## config.mk

```make
export PLATFORM = asap7
export DESIGN_NAME = sc_dmem_arbiter
export DESIGN_NICKNAME = d
export VERILOG_FILES = /design/src/rtl/sc_dmem_arbiter.sv
export SDC_FILE = /design/constraint.sdc
export NUM_CORES = 1
export LEC_CHECK = 0
export BUFFER_PORTS_ARGS = -buffer_cell BUFx2_ASAP7_75t_R
export CORE_MARGIN = 1
export CORE_UTILIZATION = 40
export CORNER = BC
export CTS_CLUSTER_SIZE = 24
export DETAILED_ROUTE_END_ITERATION = 10
export HOLD_SLACK_MARGIN = 8.0
export PLACE_DENSITY = 0.71
export SYNTH_ARGS = -nofsm -noshare
export SYNTH_HDL_FRONTEND = slang
export SYNTH_SLANG_ARGS = --single-unit
```

## constraint.sdc

```tcl
# times in ps, capacitances in fF
create_clock -name clock -period 400 [get_ports clock]
set_input_delay 80 -clock clock [delete_from_list [all_inputs] [get_ports clock]]
set_output_delay 80 -clock clock [all_outputs]
set_load 0.5 [all_outputs]
```

## src/rtl/sc_dmem_arbiter.sv

```systemverilog
// sc_dmem_arbiter: shares the single-port data RAM between port A (CPU) and port B (loader/debug)
// using round-robin or A-priority arbitration, with a starvation guard for B and an I/O reject for B.
module sc_dmem_arbiter #(
  parameter bit          A_PRIORITY = 1'b0,
  parameter int          MAX_WAIT   = 8,
  parameter logic [23:0] IO_BASE    = 24'hffffff
) (
  input  logic        clock,
  input  logic        reset,
  input  logic        a_req,
  input  logic        a_we,
  input  logic [31:0] a_addr,
  input  logic [31:0] a_wdata,
  output logic        a_gnt,
  output logic        a_rvalid,
  output logic [31:0] a_rdata,
  input  logic        b_req,
  input  logic        b_we,
  input  logic [31:0] b_addr,
  input  logic [31:0] b_wdata,
  output logic        b_gnt,
  output logic        b_rvalid,
  output logic [31:0] b_rdata,
  output logic        b_err,
  output logic [4:0]  mem_addr,
  output logic [31:0] mem_wdata,
  output logic        mem_we,
  input  logic [31:0] mem_rdata,
  output logic        busy
);
  localparam logic [7:0] MW = 8'(MAX_WAIT);
  logic       last_b, sel_a, sel_b, b_io, b_issue, a_rd, b_rd;
  logic [7:0] wait_cnt;
  always_comb begin
    b_io    = b_addr[31:8] == IO_BASE;
    sel_b   = b_req & (~a_req | (wait_cnt >= MW) | (~A_PRIORITY & ~last_b));
    sel_a   = a_req & ~sel_b;
    b_issue = sel_b & ~b_io;
  end
  assign busy = a_gnt | b_gnt | a_rvalid | b_rvalid;
  always_ff @(posedge clock or posedge reset) begin
    if (reset) begin
      a_gnt     <= 1'b0;
      b_gnt     <= 1'b0;
      b_err     <= 1'b0;
      mem_we    <= 1'b0;
      mem_addr  <= '0;
      mem_wdata <= '0;
      a_rd      <= 1'b0;
      b_rd      <= 1'b0;
      a_rvalid  <= 1'b0;
      b_rvalid  <= 1'b0;
      a_rdata   <= '0;
      b_rdata   <= '0;
      last_b    <= 1'b1;
      wait_cnt  <= '0;
    end else begin
      a_gnt    <= sel_a;
      b_gnt    <= b_issue;
      b_err    <= sel_b & b_io;
      mem_we   <= sel_a ? a_we : b_issue & b_we;
      if (sel_a | b_issue) begin
        mem_addr  <= sel_a ? a_addr[6:2] : b_addr[6:2];
        mem_wdata <= sel_a ? a_wdata : b_wdata;
      end
      // read data is captured at the end of the grant cycle
      a_rd     <= sel_a & ~a_we;
      b_rd     <= b_issue & ~b_we;
      a_rvalid <= a_rd;
      b_rvalid <= b_rd;
      if (a_rd) a_rdata <= mem_rdata;
      if (b_rd) b_rdata <= mem_rdata;
      if (sel_a | sel_b) last_b <= sel_b;
      wait_cnt <= (~b_req | sel_b) ? 8'd0 : wait_cnt + {7'd0, wait_cnt != 8'hff};
    end
  end
endmodule

```

==> flow_summary.yaml, run 1 <==
synth:
  ys_seq_elements: 114
  ys_seq_area_share_pct: 60.69
  synth_cell_types: 24
  synth-simple-area-share_pct: 11.20
  yosys.area_share.adder_pct: 0
  synth.avg_cell_area_um2: 0.1597
  synth_comb_area_leader: "compound AO/OA/AOI/OAI gates"
  synth_compound_area_share_pct: 17.87
  netlist_instances: 446
  yosysWarnings: 1
  netlist_area_um2: 71.21
  synth_xor_area_share_pct: 0.2252
clock_tree:
  cts-root-buf: "BUFx4"
  cts_sinks: 114
  clockBufferDepth: 2
  ctsResizeCount: 0
  numCtsBuffers: 17
  cts_tree: "built"
  postCtsSetupBuffers: 0
  path_clk_slew_ps: 11
  hold_buffers: 0
  clk_latency_ps: 65
  cts_htree_levels: 4
power:
  intPower_uw: 885.6
  p_comb_share_pct: 23.9
  switching_share_pct: 28.47
  p_leak_nw: 45.59
  p_sw_uw: 352.5
  ir_worst_vdd_uv: 3586
  pwr-share-clk_pct: 40.1
  power.density_nw_per_um2: 12310
  total_power_mw: 1.238
  seqPwrFrac_pct: 36.0
global_route:
  first_global_vias: 5683
  grt_pass1_wl_mm: 2.726
  grt.total_usage_pct: 9.269
  grt-ovfl-total: 0
  grt_max_degree: 51
sta:
  fmax_mhz: 4424
  fin_crit_sh_pct: 56.51
  hold_violations: 0
  rsz0062_at_grt: "false"
  finalClockSkew_ps: 7.654
  relSlewSlack_pct: 41.22
  worst_pin_slew_ps: 188.1
  period_needed_ps: 226.0
  setup_tns_ps: 0
  setup_slack_ps: 174.0
  setup_viol: 0
  drv_slew: 0
place:
  hpwl_mm: 1.335
  routabilityCongestion: 0.5628
  portBuffers: 243
  place_ws_ps: 125.0
routing:
  drt_iter0_drc: 179
  drt_wl_total_mm: 1.728
  wire_per_inst_um: 1.889
  drcViolationCount: 0
  vias: 5504
  viasPerCell: 6.015
  postRouteAntennaNets: 0
  firstDrtPassIters: 4
final_layout:
  finish.net_count: 970
  multi_input_area_um2: 20.86
  regArea_um2: 43.22
  fillCellCount: 863
  drive_above_1_share_pct: 48.35
  layout_commonest_cell: "BUFx2"
  final_cell_mix: "BUFx2, DFFASRHQNx1, TIEHIx1"
  syn2layout_area_growth_pct: 41.30
  n_antenna_cell: 0
die:
  initial_utilization_pct: 40.52
  die_area_um2: 235.4
  rows: 49
  die_y_um: 15.34
  die_width_um: 15.34
  core_um2: 175.7
  ios: 274
critical_path:
  cp-start-kind: "flop"
  arrival_ps: 146
  worstReg2RegEnd: "b_rdata[31]$_DFFE_PP0P_"
  cp_data_required_time_ps: 320
  rr_worst_depth: 3
  rrSetupSlack_ps: 189
  crit_fanout: 2
  r2r_start: "b_rd$_DFF_PP0_"
  crit_path_end_kind: "output port"
  crit_type: "flop to output port"
worst_hold_path:
  hold_start: "b_we"
  min_to: "b_rd$_DFF_PP0_"
  min_path_type: "primary input to flop"
  worstHoldPathCells: 2
flow_run:
  cap_violations: 0
outcome:
  status: "completed"
-- layer usage --
| layer | wire, µm | vias to the layer above | track usage (%) |
|---|---|---|---|
| M1 | - | 2054 | - |
| M2 | 545 | 2881 | 18.09 |
| M3 | 764 | 457 | 17.17 |
| M4 | 307 | 112 | 6.781 |
| M5 | 110 | 0 | 4.145 |
| M6 | 0 | 0 | 0 |
| M7 | 0 | - | 0 |
-- worst max-delay path, cell delays in order, from the launching register on --
cell and delay (ps):
DFFASRHQNx1 43, AND4x1 23, INVx1 7, BUFx2 13
-- layout make-up --
type	count	area share, %
inverters	117	5.144
clock inverters	13	1.203
well taps	98	2.840
repair buffers	249	18.36
multi-input cells	191	20.74
flip-flops and latches	114	42.95
tie cells	114	4.956
clock buffers	19	3.811
-- logic make-up (layout without fill, tap and decap cells) --
logic type,count (synthesis),in the layout
other,1,114
DFF,114,114
AOI/OAI and AO/OA,107,107
buffers and inverters,140,398
and+or+nand+nor,83,83
xor gates and xnor gates,1,1
-- flip-flops by register name, indices dropped and copies added, names as in the netlist --
register	flops
a_gnt	1
a_rd	1
a_rdata	32
a_rvalid	1
b_err	1
b_gnt	1
b_rd	1
b_rdata	32
b_rvalid	1
last_b	1
mem_addr	5
mem_wdata	32
mem_we	1
wait_cnt	4
-- worst max path at each step --
stage | startpoint | end | depth (start not counted)
global route | b_gnt$_DFF_PP0_ | busy | 3
CTS | b_gnt$_DFF_PP0_ | busy | 3
finish | b_gnt$_DFF_PP0_ | busy | 3
global placement | a_req | mem_wdata[13]$_DFFE_PP0P_ | 6
detailed placement | b_addr[16] | mem_wdata[6]$_DFFE_PP0P_ | 6
floorplan | reset | last_b$_DFFE_PP1P_ | 1
-- synthesized netlist by cell type --
cell type    count  share of area (%)
NAND2x1          1               0.12
BUFx3            2               0.25
BUFx2           18                1.8
OR3x1            1               0.12
XOR2x2           1               0.23
AND5x1           1               0.16
BUFx6f           3               0.61
INVx1          114                7.0
OR3x2            1               0.14
DFFASRHQNx1    114                 61
INVx2            3               0.25
AND5x2           3                1.2
AO21x1          65                8.0
AND3x1           2               0.25
AO32x1           1               0.16
OA21x2           1               0.14
OAI21x1          2               0.33
AND2x2          66                8.1
OA222x2         37                9.1
AOI21x1          1               0.16
OR2x2            1               0.12
TIEHIx1          1              0.061
AND4x1           4               0.57
NOR2x1           3               0.37
-- stage by stage --
| stage | area, µm² | util, % | instances | hold slack [ps] |
|---|---|---|---|---|
| floorplan | 76.15 | - | 559 | 36.30 |
| global placement | 95.31 | 54.23 | 882 | 37.73 |
| detailed placement | 95.57 | 54.38 | 883 | 39.85 |
| CTS | 100.6 | 57.25 | 915 | 23.95 |
| global route | 100.6 | 57.25 | 915 | 22.66 |
| finish | 100.6 | 57.25 | 915 | 27.29 |
-- power groups by stage --
stage	Combinational (mW)	Clock (mW)	Sequential, mW
after detailed placement	0.295	0	0.453
after global routing	0.311	0.519	0.448
final	0.296	0.497	0.446
after floorplan	0.178	0	0.454
after global placement	0.292	0	0.452
after CTS	0.297	0.501	0.446
(Power assumes the default switching activity.)
==> run 2: changes to the inputs <==
Settings changed: ABC_AREA set to 1, PLACE_DENSITY 0.71 to 0.68.
Clock period 400 ps to 210 ps, I/O delays scaled along.
==> run 2 against run 1 <==
Worst setup slack worse by 170 ps. Sequential power is 100% higher. Register-to-register slack worse by 180 ps. Synthesized cell count is 40% higher. Design area is 25% higher. Via count is 27% higher. Cell count is 37% higher. Area after synthesis is 20% higher. Global-route usage is 0.40 points lower. Hold slack worse by 16 ps. Highest routed layer unchanged.
==> flow_summary.yaml, run 2 <==
outcome:
  status: "completed"
synth:
  synth.most_common_cell: "INVx1"
  ys_seq_elements: 114
  synth.avg_cell_area_um2: 0.1370
  synth_cell_types: 20
  netlist_instances: 626
  synth_top_cell_area_share_pct: 50.39
  synth_area_leaders: "DFFASRHQNx1, OAI21x1, INVx1"
  yosysWarnings: 1
  ys_seq_area_share_pct: 50.39
  async_reset_ff_share_pct: 100.0
  post-synth-top-area-cell: "DFFASRHQNx1"
  synth_ff_type: "DFFASRHQNx1"
  synth_common_cells: "INVx1, DFFASRHQNx1, OAI21x1"
  netlist_area_um2: 85.76
routing:
  viasPerCell: 5.582
  vias: 6994
  postRouteAntennaNets: 0
  wire_per_inst_um: 1.551
  wl_m4_um: 273
  drcViolationCount: 0
  drt_iter0_drc: 127
  firstDrtPassIters: 4
  wl_m2_um: 735
  drt_wl_total_mm: 1.944
  wl_m3_um: 842
sta:
  worst_pin_slew_ps: 87.64
  fmax_mhz: 4893
  period_needed_ps: 204.4
  rsz0062_at_grt: "true"
  hold_ws_ps: 11.23
  setup_slack_ps: 5.618
  fin_crit_sh_pct: 97.32
  hold_violations: 0
  drv_slew: 0
  finalClockSkew_ps: 3.600
  setup_tns_ps: 0
  setup_viol: 0
  relSlewSlack_pct: 72.61
power:
  total_power_mw: 2.584
  p_leak_nw: 56.79
  ir_worst_vdd_uv: 6171
  power.density_nw_per_um2: 20490
place:
  hpwl_mm: 1.442
  portBuffers: 243
  routabilityCongestion: 0.5509
  place_area_um2: 110.2
  place_inst: 1073
  place_ws_ps: 20.31
final_layout:
  regArea_um2: 43.22
  syn2layout_area_growth_pct: 47.04
  final_cell_mix: "BUFx2, INVx1, DFFASRHQNx1, TIEHIx1, OAI21x1"
  layout_commonest_cell: "BUFx2"
  final_cells: 1253
  fillCellCount: 1150
  drive_above_1_share_pct: 40.28
  finish.net_count: 1300
  reg_top3: "a_rdata (32), b_rdata (32), mem_wdata (32)"
  finalInstanceArea_um2: 126.1
  postLayoutCoreUtil_pct: 60.44
  multi_input_area_um2: 32.12
  n_antenna_cell: 0
clock_tree:
  postCtsSetupBuffers: 0
  cts-root-buf: "BUFx4"
  numCtsBuffers: 17
  cts_tree: "built"
  clockBufferDepth: 2
  path_clk_slew_ps: 11
  cts_htree_levels: 4
  clk_latency_ps: 61
  cts_sinks: 114
die:
  ios: 274
  die_y_um: 16.64
  initial_utilization_pct: 41.10
  core_um2: 208.6
  die_width_um: 16.64
  die_area_um2: 277.0
  rows: 53
global_route:
  grt.total_usage_pct: 8.873
  grt_pass1_wl_mm: 3.242
  grt-ovfl-total: 0
  grt_max_degree: 44
  first_global_vias: 6862
critical_path:
  crit_path_end_kind: "flop"
  r2r_start: "last_b$_DFFE_PP1P_"
  worstReg2RegEnd: "mem_wdata[13]$_DFFE_PP0P_"
  crit_type: "flop to flop"
  arrival_ps: 258
  rrSetupSlack_ps: 6
  cp-start-kind: "flop"
  crit_fanout: 20
  cp_data_required_time_ps: 263
  rr_worst_depth: 9
worst_hold_path:
  min_path_type: "primary input to asynchronous set/reset pin"
flow_run:
  cap_violations: 0
-- run 2: cell types whose count changed after synthesis, sizes merged, moves of 3 or more --
cell | previous run | this run
NAND2 | 1 | 57
OAI21 | 2 | 113
AND4 | 4 | 0
AND5 | 4 | 1
AND2 | 66 | 3
BUF | 23 | 35
INV | 117 | 155
OA222 | 37 | 0
NOR2 | 3 | 74
-- run 2: worst max-delay path by stage --
| stage | start | cells past startpoint | slack [ps] | end |
|---|---|---|---|---|
| after global routing | last_b$_DFFE_PP1P_ | 9 | -0.4 | mem_wdata[14]$_DFFE_PP0P_ |
| final | last_b$_DFFE_PP1P_ | 9 | 6 | mem_wdata[13]$_DFFE_PP0P_ |
| after detailed placement | a_req | 7 | 20 | mem_wdata[4]$_DFFE_PP0P_ |
| after global placement | a_req | 7 | 21 | mem_wdata[2]$_DFFE_PP0P_ |
| after CTS | last_b$_DFFE_PP1P_ | 9 | 6 | mem_wdata[1]$_DFFE_PP0P_ |
| after floorplan | reset | 1 | 17 | last_b$_DFFE_PP1P_ |
-- run 2: layout make-up --
| type | instances | share of cell area, % |
|---|---|---|
| flip-flops and latches | 114 | 34.27 |
| multi-input cells | 321 | 25.47 |
| repair buffers | 411 | 24.38 |
| inverters | 155 | 5.434 |
| tie cells | 114 | 3.954 |
| clock buffers | 22 | 3.330 |
| well taps | 106 | 2.451 |
| clock inverters | 10 | 0.7053 |
-- run 2: where the power goes --
part           total, mW  internal (mW)  switching, mW
combinational      0.718          0.376          0.342
sequential         0.911          0.814         0.0975
clock              0.955          0.580          0.375
-- run 2: kinds of logic (layout without fill, tap and decap cells) --
| kind of cell | count (synthesis) | after routing | synth area share, % |
|---|---|---|---|
| compound gates | 180 | 180 | 22.24 |
| buf+inv | 190 | 598 | 12.12 |
| flops | 114 | 114 | 50.39 |
| other cells | 1 | 114 | 0.05100 |
| simple gates | 141 | 141 | 15.20 |
-- run 2: what timing repair did --
| action | in CTS | in global routing |
|---|---|---|
| endpoints found under the hold margin | 127 | 0 |
| resized for setup | 0 | 1 |
| endpoints found under the setup margin | 0 | 1 |
| hold buffers | 148 | 0 |
-- run 2: critical path, cell delays in order (launching register included) --
cell and delay (ps):
DFFASRHQNx1 48, INVx2 10, NAND2x1 9, AO21x2 34, BUFx6f 28, NAND2x1 16, OAI21x1 9, BUFx2 16
OAI21x1 6, OAI21x1 10
-- run 2: routing by layer --
| metal | vias to the layer above | share of wire [%] | GRT usage (%) |
|---|---|---|---|
| M5 | 0 | 4.7 | 3.075 |
| M4 | 112 | 14 | 5.227 |
| M6 | 0 | 0 | 0 |
| M1 | 2790 | - | - |
| M2 | 3632 | 38 | 20.44 |
| M7 | - | 0 | 0 |
| M3 | 460 | 43 | 15.47 |
